## config.mk

```make
export PLATFORM = ihp-sg13g2
export DESIGN_NAME = stat_frame_ctrl
export DESIGN_NICKNAME = d
export VERILOG_FILES = /design/src/rtl/stat_pkg.sv /design/src/rtl/stat_frame_ctrl_seq_div.sv /design/src/rtl/stat_frame_ctrl.sv
export SDC_FILE = /design/constraint.sdc
export NUM_CORES = 1
export LEC_CHECK = 0
export BUFFER_PORTS_ARGS = -buffer_cell sg13g2_buf_4
export CAP_MARGIN = 10
export CORE_MARGIN = 20
export CORE_UTILIZATION = 40
export CTS_BUF_LIST = sg13g2_buf_4
export CTS_CLUSTER_DIAMETER = 80
export DETAILED_ROUTE_END_ITERATION = 7
export PLACE_DENSITY = 0.67
export SETUP_SLACK_MARGIN = 0.05
export SLEW_MARGIN = 20
export SYNTH_ARGS = -nofsm -noshare
export SYNTH_HDL_FRONTEND = slang
export SYNTH_SLANG_ARGS = --single-unit
```

## constraint.sdc

```tcl
create_clock -name clk -period 3.5 [get_ports clk]
set_input_delay 0.175 -clock clk [delete_from_list [all_inputs] [get_ports clk]]
set_output_delay 0.175 -clock clk [all_outputs]
set_load 0.005 [all_outputs]
```

## src/rtl/stat_pkg.sv

```systemverilog
// Shared constants for the statistics frame controller: colour and CFA
// codes, FSM state encoding, gain format and the Bayer site classifier.
package stat_pkg;

   localparam int MAX_LOG2_SUM = 22;
   localparam int FIN_TIMEOUT  = 64;
   localparam int GAIN_W       = 10;
   localparam int FRAC_W       = 8;    // U2.8 gain fraction bits

   localparam logic [1:0] COL_R = 2'd0;
   localparam logic [1:0] COL_G = 2'd1;
   localparam logic [1:0] COL_B = 2'd2;

   localparam logic [1:0] CFA_RGGB = 2'd0;
   localparam logic [1:0] CFA_GRBG = 2'd1;
   localparam logic [1:0] CFA_GBRG = 2'd2;
   localparam logic [1:0] CFA_BGGR = 2'd3;

   localparam logic [2:0] ST_IDLE     = 3'd0;
   localparam logic [2:0] ST_STREAM   = 3'd1;
   localparam logic [2:0] ST_WAIT_FIN = 3'd2;
   localparam logic [2:0] ST_DIV_R    = 3'd3;
   localparam logic [2:0] ST_DIV_B    = 3'd4;
   localparam logic [2:0] ST_DONE     = 3'd5;

   // Quad position already rotated into RGGB space: 0 R, 1 G (R row),
   // 2 G (B row), 3 B.
   function automatic logic [1:0] site_color(input logic [1:0] p);
      logic [1:0] c;
      c = COL_G;
      if (p == 2'd0) c = COL_R;
      if (p == 2'd3) c = COL_B;
      return c;
   endfunction

endpackage

```

## src/rtl/stat_frame_ctrl_seq_div.sv

```systemverilog
// Restoring divider, one quotient bit per cycle. Quotients that would not
// fit in QW bits (including divide by zero) saturate without iterating.
module seq_div #(
   parameter int QW = stat_pkg::GAIN_W
) (
   input  logic          clk,
   input  logic          rst,
   input  logic          i_start,
   input  logic [15:0]   i_num,
   input  logic [7:0]    i_den,
   output logic          o_done,
   output logic [QW-1:0] o_quo
);
   import stat_pkg::*;

   logic [7:0]    r_den;
   logic [7:0]    r_rem;
   logic [QW-1:0] r_num_lo;
   logic [QW-1:0] r_q;
   logic [4:0]    r_cnt;
   logic          r_busy;
   logic          r_done;

   logic [8:0]    w_trial;
   logic          w_ge;
   logic [15:0]   w_num_hi;
   logic          w_sat;

   assign w_trial  = {r_rem, r_num_lo[QW-1]};
   assign w_ge     = w_trial >= {1'b0, r_den};
   // Bits above the quotient width go straight into the partial remainder;
   // if that already reaches the divisor the quotient overflows.
   assign w_num_hi = i_num >> QW;
   assign w_sat    = (i_den == 8'd0) || (w_num_hi >= {8'd0, i_den});

   assign o_done = r_done;
   assign o_quo  = r_q;

   // Latch operands on start, then shift in one numerator bit per cycle.
   always_ff @(posedge clk) begin
      if (rst) begin
         r_den    <= '0;
         r_rem    <= '0;
         r_num_lo <= '0;
         r_q      <= '0;
         r_cnt    <= '0;
         r_busy   <= 1'b0;
         r_done   <= 1'b0;
      end else begin
         r_done <= 1'b0;
         if (i_start) begin
            r_den <= i_den;
            r_cnt <= '0;
            if (w_sat) begin
               r_q    <= '1;
               r_busy <= 1'b0;
               r_done <= 1'b1;
            end else begin
               r_rem    <= w_num_hi[7:0];
               r_num_lo <= i_num[QW-1:0];
               r_q      <= '0;
               r_busy   <= 1'b1;
            end
         end else if (r_busy) begin
            r_rem    <= w_ge ? 8'(w_trial - {1'b0, r_den}) : w_trial[7:0];
            r_num_lo <= r_num_lo << 1;
            r_q      <= {r_q[QW-2:0], w_ge};
            r_cnt    <= r_cnt + 5'd1;
            if (r_cnt == 5'(QW - 1)) begin
               r_busy <= 1'b0;
               r_done <= 1'b1;
            end
         end
      end
   end

endmodule

```

## src/rtl/stat_frame_ctrl.sv

```systemverilog
// Frame sequencer: subsamples a Bayer raster into one R/G/B per quad for the
// mean accumulator, waits for its finish, then derives gray-world R/B gains.
module stat_frame_ctrl #(
   parameter int MAX_LOG2_SUM = stat_pkg::MAX_LOG2_SUM,
   parameter int FIN_TIMEOUT  = stat_pkg::FIN_TIMEOUT,
   parameter int GAIN_W       = stat_pkg::GAIN_W
) (
   input  logic              clk,
   input  logic              rst,
   input  logic              start_i,
   input  logic [3:0]        log2_w_i,
   input  logic [3:0]        log2_h_i,
   input  logic [1:0]        cfa_i,
   input  logic              pix_valid_i,
   input  logic [7:0]        pix_value_i,
   output logic              pix_ready_o,
   output logic              stat_clr_o,
   output logic              stat_valid_o,
   output logic [1:0]        stat_color_o,
   output logic [7:0]        stat_value_o,
   output logic              stat_last_o,
   output logic [4:0]        stat_size_o,
   input  logic              stat_finish_i,
   input  logic [7:0]        r_mean_i,
   input  logic [7:0]        g_mean_i,
   input  logic [7:0]        b_mean_i,
   output logic [GAIN_W-1:0] gain_r_o,
   output logic [GAIN_W-1:0] gain_b_o,
   output logic              gains_valid_o,
   output logic              busy_o,
   output logic              err_o
);
   import stat_pkg::*;

   localparam int TW = $clog2(FIN_TIMEOUT + 1);

   logic [2:0]        r_state;
   logic [3:0]        r_lw, r_lh;
   logic [1:0]        r_cfa;
   logic [15:0]       r_col, r_row;
   logic [4:0]        r_size;
   logic              r_err;
   logic [TW-1:0]     r_tmo;
   logic [7:0]        r_rm, r_gm, r_bm;
   logic [GAIN_W-1:0] r_qr, r_gr, r_gb;
   logic              r_div_go;
   logic              r_sv, r_slast;
   logic [1:0]        r_scol;
   logic [7:0]        r_sval;

   logic [4:0]        w_sum;
   logic              w_legal, w_idle, w_accept, w_xfer, w_fwd, w_near_end, w_frame_end;
   logic [15:0]       w_col_max, w_row_max;
   logic [1:0]        w_phase, w_color;
   logic              w_div_done;
   logic [GAIN_W-1:0] w_quo;
   logic [15:0]       w_num;
   logic [7:0]        w_den;

   assign w_sum    = {1'b0, log2_w_i} + {1'b0, log2_h_i};
   assign w_legal  = (log2_w_i != 4'd0) && (log2_h_i != 4'd0) && (w_sum <= 5'(MAX_LOG2_SUM));
   assign w_idle   = r_state == ST_IDLE;
   assign w_accept = start_i && w_idle && w_legal;
   assign w_xfer   = pix_valid_i && pix_ready_o;

   assign w_col_max   = 16'((32'd1 << r_lw) - 32'd1);
   assign w_row_max   = 16'((32'd1 << r_lh) - 32'd1);
   // Rotating the quad position by the CFA phase maps every pattern onto RGGB.
   assign w_phase     = {r_row[0], r_col[0]} ^ r_cfa;
   assign w_color     = site_color(w_phase);
   assign w_fwd       = w_phase != 2'd2;
   assign w_near_end  = (r_row >= w_row_max - 16'd1) && (r_col >= w_col_max - 16'd1);
   assign w_frame_end = w_xfer && (r_row == w_row_max) && (r_col == w_col_max);

   assign w_num = 16'(r_gm) << FRAC_W;
   assign w_den = (r_state == ST_DIV_B) ? r_bm : r_rm;

   assign pix_ready_o   = r_state == ST_STREAM;
   assign stat_clr_o    = w_accept;
   assign busy_o        = !w_idle;
   assign gains_valid_o = r_state == ST_DONE;
   assign err_o         = r_err;
   assign stat_size_o   = r_size;
   assign stat_valid_o  = r_sv;
   assign stat_color_o  = r_scol;
   assign stat_value_o  = r_sval;
   assign stat_last_o   = r_slast;
   assign gain_r_o      = r_gr;
   assign gain_b_o      = r_gb;

   seq_div #(.QW(GAIN_W)) u_div (
      .clk     (clk),
      .rst     (rst),
      .i_start (r_div_go),
      .i_num   (w_num),
      .i_den   (w_den),
      .o_done  (w_div_done),
      .o_quo   (w_quo)
   );

   // Frame FSM: config latch, raster counters, finish timeout, R then B divide.
   always_ff @(posedge clk) begin
      if (rst) begin
         r_state  <= ST_IDLE;
         r_lw     <= '0;
         r_lh     <= '0;
         r_cfa    <= '0;
         r_col    <= '0;
         r_row    <= '0;
         r_size   <= '0;
         r_err    <= 1'b0;
         r_tmo    <= '0;
         r_rm     <= '0;
         r_gm     <= '0;
         r_bm     <= '0;
         r_qr     <= '0;
         r_gr     <= '0;
         r_gb     <= '0;
         r_div_go <= 1'b0;
      end else begin
         r_div_go <= 1'b0;
         case (r_state)
            ST_IDLE: begin
               if (start_i) begin
                  if (w_legal) begin
                     r_lw    <= log2_w_i;
                     r_lh    <= log2_h_i;
                     r_cfa   <= cfa_i;
                     r_size  <= w_sum - 5'd2;
                     r_col   <= '0;
                     r_row   <= '0;
                     r_err   <= 1'b0;
                     r_state <= ST_STREAM;
                  end else begin
                     r_err <= 1'b1;
                  end
               end
            end
            ST_STREAM: begin
               if (w_xfer) begin
                  if (r_col == w_col_max) begin
                     r_col <= '0;
                     r_row <= r_row + 16'd1;
                  end else begin
                     r_col <= r_col + 16'd1;
                  end
                  if (w_frame_end) begin
                     r_tmo   <= '0;
                     r_state <= ST_WAIT_FIN;
                  end
               end
            end
            ST_WAIT_FIN: begin
               if (stat_finish_i) begin
                  r_rm     <= r_mean_i;
                  r_gm     <= g_mean_i;
                  r_bm     <= b_mean_i;
                  r_div_go <= 1'b1;
                  r_state  <= ST_DIV_R;
               end else if (r_tmo == TW'(FIN_TIMEOUT - 1)) begin
                  r_err   <= 1'b1;
                  r_state <= ST_IDLE;
               end else begin
                  r_tmo <= r_tmo + 1'b1;
               end
            end
            ST_DIV_R: begin
               if (w_div_done) begin
                  r_qr     <= w_quo;
                  r_div_go <= 1'b1;
                  r_state  <= ST_DIV_B;
               end
            end
            ST_DIV_B: begin
               if (w_div_done) begin
                  r_gr    <= r_qr;
                  r_gb    <= w_quo;
                  r_state <= ST_DONE;
               end
            end
            default: r_state <= ST_IDLE;
         endcase
      end
   end

   // Registered forward of kept quad samples to the accumulator.
   always_ff @(posedge clk) begin
      if (rst) begin
         r_sv    <= 1'b0;
         r_slast <= 1'b0;
         r_scol  <= '0;
         r_sval  <= '0;
      end else begin
         r_sv    <= w_xfer && w_fwd;
         r_slast <= w_xfer && w_fwd && w_near_end;
         if (w_xfer && w_fwd) begin
            r_scol <= w_color;
            r_sval <= pix_value_i;
         end
      end
   end

endmodule

```

## ihp-sg13g2_excerpts/config.mk

```make
# Excerpt of ihp-sg13g2/config.mk
# A value set with ?= is a default, which the design's own settings replace.
export DONT_USE_CELLS += \
sg13g2_lgcp_1 \
sg13g2_sighold \
sg13g2_slgcp_1 \
sg13g2_dfrbp_2
export IO_PLACER_V ?= Metal2
export IO_PLACER_H ?= Metal3
export CORE_MARGIN ?= 17.5
export PLACE_DENSITY ?= 0.65
export MIN_ROUTING_LAYER    ?= Metal2
export MAX_ROUTING_LAYER    ?= Metal5
```

## ihp-sg13g2_excerpts/tech.lef

```lef
# Excerpt of ihp-sg13g2/lef/sg13g2_tech.lef
LAYER Metal1
  TYPE ROUTING ;
  DIRECTION HORIZONTAL ;
  PITCH 0.42 ;
  WIDTH 0.16 ;
END Metal1
LAYER Metal2
  TYPE ROUTING ;
  DIRECTION VERTICAL ;
  PITCH 0.48 ;
  WIDTH 0.20 ;
END Metal2
LAYER Metal3
  TYPE ROUTING ;
  DIRECTION HORIZONTAL ;
  PITCH 0.42 ;
  WIDTH 0.20 ;
END Metal3
LAYER Metal4
  TYPE ROUTING ;
  DIRECTION VERTICAL ;
  PITCH 0.48 ;
  WIDTH 0.20 ;
END Metal4
LAYER Metal5
  TYPE ROUTING ;
  DIRECTION HORIZONTAL ;
  PITCH 0.42 ;
  WIDTH 0.20 ;
END Metal5
# Excerpt of ihp-sg13g2/lef/sg13g2_stdcell.lef
SITE CoreSite
  CLASS CORE ;
  SIZE 0.48 BY 3.78 ;
END CoreSite
```

## ihp-sg13g2_excerpts/setRC.tcl

```tcl
# Excerpt of ihp-sg13g2/setRC.tcl
# Resistance in kohm and capacitance in pF, per um of wire. Final timing uses extracted values instead.
set_layer_rc -layer Metal2 -resistance 2.53519E-03 -capacitance 1.69121E-04
set_layer_rc -layer Metal3 -resistance 1.54329E-03 -capacitance 1.82832E-04
set_layer_rc -layer Metal4 -resistance 6.31424E-04 -capacitance 1.66454E-04
set_layer_rc -layer Metal5 -resistance 6.84051E-04 -capacitance 8.57431E-05
set_wire_rc -signal -resistance 2.07259E-03 -capacitance 1.73072E-04
set_wire_rc -clock -resistance 2.48603E-03 -capacitance 1.44812E-04
```

## ihp-sg13g2_excerpts/cells.lib

```liberty
/* Parts of the Liberty data used for synthesis and timing (excerpt, values as in the source).
   Cells: for some kinds of gate, the type with the most instances after synthesis. It also covers
   part of the worst setup path after synthesis. Some of that path's arcs have their delay table,
   with only the index points near the path's slews and loads. Of an arc's conditions, only those
   that set its delay on the path are kept. Other cells, attributes and tables are omitted. */
/* ihp-sg13g2/lib/sg13g2_stdcell_typ_1p20V_25C.lib */
library (sg13g2_stdcell_typ_1p20V_25C) {
  delay_model : table_lookup;
  capacitive_load_unit (1,pf);
  leakage_power_unit : "1pW";
  time_unit : "1ns";
  voltage_unit : "1V";
  nom_temperature : 25;
  nom_voltage : 1.2;
  operating_conditions (sg13g2_stdcell_typ_1p20V_25C) {
    process : 1;
    temperature : 25;
    voltage : 1.2;
  }
  lu_table_template (TIMING_DELAY_7x7ds1) {
    variable_1 : input_net_transition;
    variable_2 : total_output_net_capacitance;
  }
  cell (sg13g2_a21oi_1) {
    area : 9.072;
    cell_leakage_power : 114.477;
    pin (Y) {
      direction : "output";
      function : "!((A1*A2)+B1)";
    }
    pin (A1) {
      direction : "input";
      capacitance : 0.00301392;
      rise_capacitance : 0.00298592;
      fall_capacitance : 0.00304192;
    }
    pin (A2) {
      direction : "input";
      capacitance : 0.00304949;
      rise_capacitance : 0.00309582;
      fall_capacitance : 0.00300316;
    }
    pin (B1) {
      direction : "input";
      capacitance : 0.00287829;
      rise_capacitance : 0.0029488;
      fall_capacitance : 0.00280779;
    }
  }
  cell (sg13g2_a221oi_1) {
    area : 14.5152;
    pin (Y) {
      direction : "output";
      function : "!((A1*A2)+(B1*B2)+C1)";
      timing () {
        related_pin : "B1";
        timing_sense : negative_unate;
        timing_type : combinational;
        when : "(A1 * !A2 * B2 * !C1)";
        cell_rise (TIMING_DELAY_7x7ds1) {
          index_1 ("0.0186, 0.0966");
          index_2 ("0.001, 0.0234");
          values ( \
            "0.0954356, 0.296232", \
            "0.122105, 0.32595" \
          );
        }
      }
    }
    pin (A1) {
      direction : "input";
      capacitance : 0.00296655;
      rise_capacitance : 0.00294125;
      fall_capacitance : 0.00299185;
    }
    pin (A2) {
      direction : "input";
      capacitance : 0.00300247;
      rise_capacitance : 0.00305076;
      fall_capacitance : 0.00295419;
    }
    pin (B1) {
      direction : "input";
      capacitance : 0.00292453;
      rise_capacitance : 0.00291621;
      fall_capacitance : 0.00293285;
    }
    pin (B2) {
      direction : "input";
      capacitance : 0.00302059;
      rise_capacitance : 0.00308525;
      fall_capacitance : 0.00295594;
    }
    pin (C1) {
      direction : "input";
      capacitance : 0.0028559;
      rise_capacitance : 0.00293337;
      fall_capacitance : 0.00277843;
    }
  }
  cell (sg13g2_and4_1) {
    area : 14.5152;
    pin (X) {
      direction : "output";
      function : "(A*B*C*D)";
      timing () {
        related_pin : "D";
        timing_sense : positive_unate;
        timing_type : combinational;
        cell_rise (TIMING_DELAY_7x7ds1) {
          index_1 ("0.0186, 0.0966, 0.174, 0.3294");
          index_2 ("0.001, 0.0234");
          values ( \
            "0.139669, 0.222515", \
            "0.167619, 0.250848", \
            "0.188147, 0.272422", \
            "0.219707, 0.306693" \
          );
        }
      }
    }
    pin (A) {
      direction : "input";
      capacitance : 0.00236977;
      rise_capacitance : 0.0023564;
      fall_capacitance : 0.00238314;
    }
    pin (B) {
      direction : "input";
      capacitance : 0.00249579;
      rise_capacitance : 0.00253026;
      fall_capacitance : 0.00246131;
    }
    pin (C) {
      direction : "input";
      capacitance : 0.00249119;
      rise_capacitance : 0.00253497;
      fall_capacitance : 0.00244741;
    }
    pin (D) {
      direction : "input";
      capacitance : 0.00249915;
      rise_capacitance : 0.00255237;
      fall_capacitance : 0.00244592;
    }
  }
  cell (sg13g2_buf_4) {
    area : 14.5152;
    pin (X) {
      direction : "output";
      function : "A";
      timing () {
        related_pin : "A";
        timing_sense : positive_unate;
        timing_type : combinational;
        cell_fall (TIMING_DELAY_7x7ds1) {
          index_1 ("0.0186, 0.0966, 0.174");
          index_2 ("0.001, 0.0936");
          values ( \
            "0.0624446, 0.126646", \
            "0.0998451, 0.165055", \
            "0.124525, 0.191821" \
          );
        }
      }
    }
    pin (A) {
      direction : "input";
      capacitance : 0.00370215;
      rise_capacitance : 0.0038592;
      fall_capacitance : 0.00354511;
    }
  }
  cell (sg13g2_dfrbpq_1) {
    area : 48.9888;
    cell_leakage_power : 510.516;
    pin (Q) {
      direction : "output";
      function : "IQ";
    }
    pin (CLK) {
      direction : "input";
      capacitance : 0.00276968;
      rise_capacitance : 0.00296935;
      fall_capacitance : 0.00253673;
    }
    pin (D) {
      direction : "input";
      capacitance : 0.00141962;
      rise_capacitance : 0.00140953;
      fall_capacitance : 0.00142972;
    }
    pin (RESET_B) {
      direction : "input";
      capacitance : 0.00508666;
      rise_capacitance : 0.00509659;
      fall_capacitance : 0.00507838;
    }
    ff (IQ,IQN) {
      clear : "RESET_B'";
      clocked_on : "CLK";
      next_state : "D";
    }
  }
  cell (sg13g2_nand2_1) {
    area : 7.2576;
    cell_leakage_power : 81.2456;
    pin (Y) {
      direction : "output";
      function : "!(A*B)";
    }
    pin (A) {
      direction : "input";
      capacitance : 0.00288593;
      rise_capacitance : 0.00292764;
      fall_capacitance : 0.00284422;
    }
    pin (B) {
      direction : "input";
      capacitance : 0.00297812;
      rise_capacitance : 0.00309603;
      fall_capacitance : 0.0028602;
    }
  }
  cell (sg13g2_nor3_1) {
    area : 9.072;
    pin (Y) {
      direction : "output";
      function : "!(A+B+C)";
      timing () {
        related_pin : "A";
        timing_sense : negative_unate;
        timing_type : combinational;
        cell_rise (TIMING_DELAY_7x7ds1) {
          index_1 ("0.0186, 0.0966, 0.174");
          index_2 ("0.001, 0.0234");
          values ( \
            "0.0767666, 0.275602", \
            "0.10234, 0.302984", \
            "0.117871, 0.324683" \
          );
        }
      }
    }
    pin (A) {
      direction : "input";
      capacitance : 0.00301098;
      rise_capacitance : 0.00297013;
      fall_capacitance : 0.00305182;
    }
    pin (B) {
      direction : "input";
      capacitance : 0.00302226;
      rise_capacitance : 0.00301265;
      fall_capacitance : 0.00303188;
    }
    pin (C) {
      direction : "input";
      capacitance : 0.00289876;
      rise_capacitance : 0.00297618;
      fall_capacitance : 0.00282134;
    }
  }
  cell (sg13g2_or3_1) {
    area : 12.7008;
    pin (X) {
      direction : "output";
      function : "(A+B+C)";
      timing () {
        related_pin : "B";
        timing_sense : positive_unate;
        timing_type : combinational;
        cell_fall (TIMING_DELAY_7x7ds1) {
          index_1 ("0.0186, 0.0966");
          index_2 ("0.001, 0.0234");
          values ( \
            "0.128107, 0.203094", \
            "0.156272, 0.231527" \
          );
        }
      }
    }
    pin (A) {
      direction : "input";
      capacitance : 0.00259423;
      rise_capacitance : 0.00260481;
      fall_capacitance : 0.00258366;
    }
    pin (B) {
      direction : "input";
      capacitance : 0.00252763;
      rise_capacitance : 0.00256438;
      fall_capacitance : 0.00249088;
    }
    pin (C) {
      direction : "input";
      capacitance : 0.00240308;
      rise_capacitance : 0.00249939;
      fall_capacitance : 0.00230678;
    }
  }
}
```

=== Word-level counts from Yosys, hierarchy flattened ===
Index checks and enable logic that the tools add are counted.

* RAM bits: 0
* Latch bits: 0
* Memories kept: 0
* Bits in registers: 168
* Memory bits (read-only): 0
* Output and inout bits: 42

* Magnitude comparators: 5
* Bitwise operators: 1
* Divide/modulo/power cells: 0
* Shifts and indexed selects: 2
* Reductions and logical operators: 32
* $add $sub $neg: 11
* $mul: 0
* Mux-type cells: 51
* Equal/unequal tests: 23

{| class="wikitable"
|+ Operator list
! cell !! count
|-
| 2-to-1 mux 16 bit || 6
|-
| one-hot mux 16 bit (2 select lines) || 2
|-
| subtractor 16 x 1 -> 16 bit, second input constant || 4
|-
| 2-to-1 mux 10 bit || 6
|-
| 2-to-1 mux 8 bit || 5
|-
| adder 16 x 1 -> 16 bit, second input constant || 2
|-
| equality test 16 bit || 2
|-
| greater-or-equal comparator 16 bit || 2
|-
| << shifter 1 x 4 -> 16 bit, first input constant || 2
|-
| 2-to-1 mux 7 bit || 4
|-
| 2-to-1 mux 3 bit || 8
|-
| 2-to-1 mux 1 bit || 15
|-
| one-hot mux 3 bit (5 select lines) || 1
|-
| inequality test 2 bit, second input constant || 7
|-
| one-hot mux 7 bit (2 select lines) || 1
|-
| logical AND 1 bit || 10
|-
| inequality test 2 x 1 -> 1 bit, second input constant || 5
|-
| AND reduction 5 bit || 2
|-
| greater-or-equal comparator 9 x 8 -> 1 bit || 1
|-
| greater-or-equal comparator 6 x 8 -> 1 bit || 1
|-
| zero test 8 bit || 1
|-
| AND reduction 2 bit || 4
|-
| AND reduction 4 bit || 2
|-
| nonzero test 2 bit || 4
|-
| other kinds (24) || 28
|}

=== Depth between registers and ports, before layout ===
* Word-level depth: 8
* Gate-level depth with buffers: 14
* Mapped depth without buffers: 9

=== Cells and area by module ===
From an unflattened synthesis, not the netlist that was laid out.

* Cell total of the unflattened synthesis: 1377
* Area, all modules: 19627.3 um^2

{| class="wikitable"
|+ By module, submodules not included
! module !! cells each !! area each (um^2) !! seq. area each (um^2) !! instances
|-
| stat_frame_ctrl || 1028 || 14505.3 || 6123.6 || 1
|-
| seq_div || 349 || 5121.9 || 2106.5 || 1
|}

=== Worst setup path before layout ===
No wires, ideal clock.

* Kind: flip-flop to flip-flop
* From: register r_lw[0]
* To: register r_row[15]
* Path buffers: 4
* Required time: 3.372 ns
* Arrival: 1.726 ns
* Stages on the path, launching flop included: 14
* Path slack: 1.646 ns
* Path through: dfrbpq_1 buf_8 nor3_1 mux2_1 a221oi_1 and4_1 nand4_1 buf_4 a221oi_1 buf_4 nand4_1 buf_4 or3_1 a21oi_1

* Word-level cells in the longest chain between the ends: 5

{| class="wikitable"
|+ RTL lines
! what !! line !! source
|-
| start, declared || stat_frame_ctrl.sv:38 || <nowiki>logic [3:0] r_lw, r_lh;</nowiki>
|-
| start signal, assigned || stat_frame_ctrl.sv:126 || <nowiki>r_lw <= log2_w_i;</nowiki>
|-
| << shifter 1 x 4 -> 16 bit || stat_frame_ctrl.sv:66 || <nowiki>assign w_col_max = 16'((32'd1 << r_lw) - 32'd1);</nowiki>
|-
| subtractor 16 x 1 -> 16 bit || stat_frame_ctrl.sv:66 ||
|-
| equality test 16 bit || stat_frame_ctrl.sv:141 || <nowiki>if (r_col == w_col_max) begin</nowiki>
|-
| inequality test 2 x 1 -> 1 bit (no source line) || - ||
|-
| AND reduction 5 bit (no source line) || - ||
|-
| end signal, assigned || stat_frame_ctrl.sv:143 || <nowiki>r_row <= r_row + 16'd1;</nowiki>
|-
| end, declared || stat_frame_ctrl.sv:40 || <nowiki>logic [15:0] r_col, r_row;</nowiki>
|}

No other way between the ends.
A chain may end at the register's enable or synchronous reset.

=== Worst setup path after layout ===
* From: register r_lw[1]
* To: register r_row[15]

The elaborated chain is that of the path after synthesis.

=== Use of the excerpt's cells after synthesis ===
{| class="wikitable"
|+ Cells by type
! library cell !! count !! area of all instances (um^2)
|-
| nand2_1 || 213 || 1545.9
|-
| dfrbpq_1 || 160 || 7838.2
|-
| a21oi_1 || 144 || 1306.4
|-
| nor3_1 || 29 || 263.1
|-
| a221oi_1 || 28 || 406.4
|-
| and4_1 || 6 || 87.1
|-
| buf_4 || 6 || 87.1
|-
| or3_1 || 4 || 50.8
|-
| other types (27) || 642 || 6044.7
|-
| all cells || 1232 || 17629.7
|}

=== Slew, load and delay along the worst setup path after synthesis ===
No wires, ideal clock.

* Kind: flip-flop to flip-flop
* Clock arrival at the launching flip-flop: 0.0000 ns

{| class="wikitable"
|+ Arc by arc
! library cell !! pins !! edges !! input transition (ns) !! output load (pF) !! arc delay (ns)
|-
| dfrbpq_1 || CLK->Q || rise->fall || 0.0000 || 0.0084 || 0.1635
|-
| buf_8 || A->X || fall->fall || 0.0358 || 0.0268 || 0.0803
|-
| nor3_1 || A->Y || fall->rise || 0.0261 || 0.0080 || 0.1410
|-
| mux2_1 || S->X || rise->fall || 0.1376 || 0.0028 || 0.1885
|-
| a221oi_1 || C1->Y || fall->rise || 0.0346 || 0.0026 || 0.0783
|-
| and4_1 || D->X || rise->rise || 0.1021 || 0.0031 || 0.1770
|-
| nand4_1 || D->Y || rise->fall || 0.0398 || 0.0036 || 0.1103
|-
| buf_4 || A->X || fall->fall || 0.0844 || 0.0143 || 0.1034
|-
| a221oi_1 || B1->Y || fall->rise || 0.0282 || 0.0039 || 0.1244
|-
| buf_4 || A->X || rise->rise || 0.1192 || 0.0236 || 0.1401
|-
| nand4_1 || C->Y || rise->fall || 0.0445 || 0.0036 || 0.1081
|-
| buf_4 || A->X || fall->fall || 0.0816 || 0.0220 || 0.1074
|-
| or3_1 || B->X || fall->fall || 0.0336 || 0.0030 || 0.1402
|-
| a21oi_1 || A2->Y || fall->rise || 0.0354 || 0.0014 || 0.0634
|}

* Arrival: 1.7259 ns
* Required time: 3.3721 ns
* Path slack: 1.6462 ns

==> flow_summary.json <==
{
  "cts_made_buffers": 49,
  "grt_antenna_before_repair": 0,
  "wl_per_cell_um": 22.18,
  "n_fill_cell": 2529,
  "drc_errors": 0,
  "critical_path_class": "flop to flop",
  "grt_overflow": 0,
  "status": "finished, violations left",
  "skew_ns": 0.01515,
  "dp_hpwl_mm": 26.02,
  "grt_pass1_vias": 8902,
  "via_count": 8854,
  "fp.dieH_um": 249.9,
  "syn_to_final_growth_pct": 19.35,
  "critPathLaunch": "r_lw[1]$_SDFFE_PP0P_",
  "crit_required_ns": 3.77,
  "fp.dieArea_sq_um": 62470,
  "mostFrequentLayoutCell": "nand2_1",
  "crit_fanout": 8,
  "finalNonFillerCells": 1540,
  "ff_latch_area_sq_um": 7838,
  "yosys_warnings": 1,
  "io_buffer_count": 88,
  "drt_iter0_markers": 500,
  "violations": "fanout limit",
  "hp-start": "stat_finish_i",
  "synth_simple_gate_area_frac": 0.2547,
  "hold_buffers": 43,
  "dp.cells": 1448,
  "fp-row-count": 54,
  "worst_slew_pin_slew_ns": 0.4420,
  "reg2reg_from": "r_lw[1]$_SDFFE_PP0P_",
  "min_path_type": "primary input to flop",
  "irDropWorstVdd_mv": 3.366,
  "wirelength_mm": 34.16,
  "setup_tns_ns": 0,
  "cts_root_buf": "buf_4",
  "clock_path_buffers": 3,
  "die_x_um": 249.9,
  "critPathArrivalTime_ns": 2.84,
  "cts_resized": 0,
  "synth-seq-cells": 160,
  "rsz0062_at_grt": "false",
  "synth-main-ff-cell": "dfrbpq_1",
  "fmax_mhz": 389.0,
  "numClockSinks": 160,
  "synth_comb_area_leader": "simple AND/OR/NAND/NOR gates",
  "ios": 89,
  "grt_pass1_wl_mm": 55.02,
  "finalSetupViolations": 0,
  "groute.usage.overall": 0.07265,
  "place.gp.congestion": 0.4971,
  "layout-drive-gt1-share": 0.09221,
  "slew_headroom": 0.8237,
  "grt_max_degree": 17,
  "nets": 1589,
  "post-route-period-util": 0.7344,
  "ant_nets": 0,
  "synth_compound_area_frac": 0.1686,
  "syn_area_sq_um": 17630,
  "p_total_mw": 3.972,
  "nWellTaps": 0,
  "drv_fanout": 1,
  "layout_common_cells": "nand2_1, dfrbpq_1, tiehi",
  "htree_levels": 5,
  "post-route-util": 0.4914,
  "viasPerCell": 5.749,
  "slew_violations": 0,
  "synthMuxAreaShare": 0.008233,
  "worstSetupEndpointType": "flop",
  "antenna-diode-count": 0,
  "firstDrtPassIters": 4,
  "coreArea_sq_um": 42820,
  "syn_area_per_cell_sq_um": 14.31,
  "netlist_instances": 1232,
  "tritoncts": "done",
  "synth-seq-area-share": 0.4446,
  "insertion_delay_ns": 0.40,
  "power_density_nw_per_um2": 188.8,
  "p_leak_nw": 1453,
  "synth-xor-area-share": 0.04528,
  "initial_utilization": 0.4118,
  "postCtsSetupBuffers": 0,
  "synth_cell_type_count": 35,
  "finalHoldViolCount": 0,
  "cp-start-kind": "flop",
  "layout_min_cycle_time_ns": 2.570,
  "multiInputGateArea_sq_um": 8408,
  "drv_cap": 0,
  "clk_pin_slew_ns": 0.04
}
-- cell usage after synthesis, types with 21 or more instances --
master | count | area share
nand2_1 | 213 | 0.088
nor3_1 | 29 | 0.015
o21ai_1 | 82 | 0.042
dfrbpq_1 | 160 | 0.44
nor2b_1 | 33 | 0.017
a221oi_1 | 28 | 0.023
nand3_1 | 42 | 0.022
and2_1 | 21 | 0.011
a21o_1 | 21 | 0.015
a21oi_1 | 144 | 0.074
a22oi_1 | 23 | 0.014
inv_1 | 56 | 0.017
buf_1 | 90 | 0.037
xnor2_1 | 35 | 0.029
nor2_1 | 95 | 0.039
-- where the power goes --
part / switching (mW) / internal [mW]
Clock: 0.455 / 0.511
Combinational: 0.257 / 0.192
Sequential: 0.0269 / 2.53
Total: 0.739 / 3.23
-- critical path, stage by stage, from the launching register on --
cell	delay, ns
dfrbpq_1	0.25
buf_1	0.17
nor3_1	0.18
mux2_1	0.20
a221oi_1	0.09
and4_1	0.19
nand4_1	0.31
a221oi_1	0.19
buf_1	0.19
nand4_1	0.37
or3_1	0.23
a21oi_1	0.07
-- state kept, by name (all words and copies together) (netlist names), 8 cells and up --
signal,cells
u_div.r_den,8
r_col,16
r_bm,8
u_div.r_rem,8
r_qr,10
gain_r_o,10
stat_value_o,8
r_gm,8
u_div.o_quo,10
gain_b_o,10
r_rm,8
r_row,16
-- through the flow --
| step | hold slack (ns) | setup WS (ns) | cell area (sq um) |
|---|---|---|---|
| final | 0.05588 | 0.9296 | 21040 |
| after global routing | 0.02472 | 0.6678 | 21040 |
| after CTS | 0.02932 | 0.9422 | 21040 |
| after detailed placement | 0.2836 | 0.9743 | 19630 |
| after global placement | 0.2819 | 1.023 | 19630 |
| after floorplan | 0.2609 | 1.646 | 18780 |
-- worst paths after layout --
| check | endpoint | slack (ns) | depth (start not counted) |
|---|---|---|---|
| worst max-delay path | r_row[15]$_SDFFE_PP0P_ | 0.93 | 11 |
| worst min-delay path | r_div_go$_SDFF_PP0_ | 0.06 | 3 |
| worst max register to register | r_row[15]$_SDFFE_PP0P_ | 0.93 | 11 |
| worst min register to register | gain_r_o[9]$_SDFFE_PP0P_ | 0.29 | 2 |
-- per-layer routing --
metal   track usage  vias up  routed length, um
Metal5            0        -                  0
Metal3       0.1174      189              15290
Metal4            0        0               1028
Metal1            -     4731                  -
Metal2       0.1796     3934              17840
-- kinds of logic (layout without fill, tap and decap cells) --
group                  Yosys count  count (layout)
multiplexers                     8               8
flip-flops                     160             160
buffers and inverters          175             324
XOR/XNOR                        55              55
other                            1             160
AND/OR/NAND/NOR                535             535
AO/OA/AOI/OAI                  298             298
-- area by class of cell --
cell class                      instances  share of cell area
Sequential cell                       160              0.3725
Clock buffer                           49             0.03380
Multi-Input combinational cell        896              0.3996
Timing Repair Buffer                  219              0.1244
Inverter                               56             0.01449
Tie cell                              160             0.05519
(Power assumes the default switching activity.)
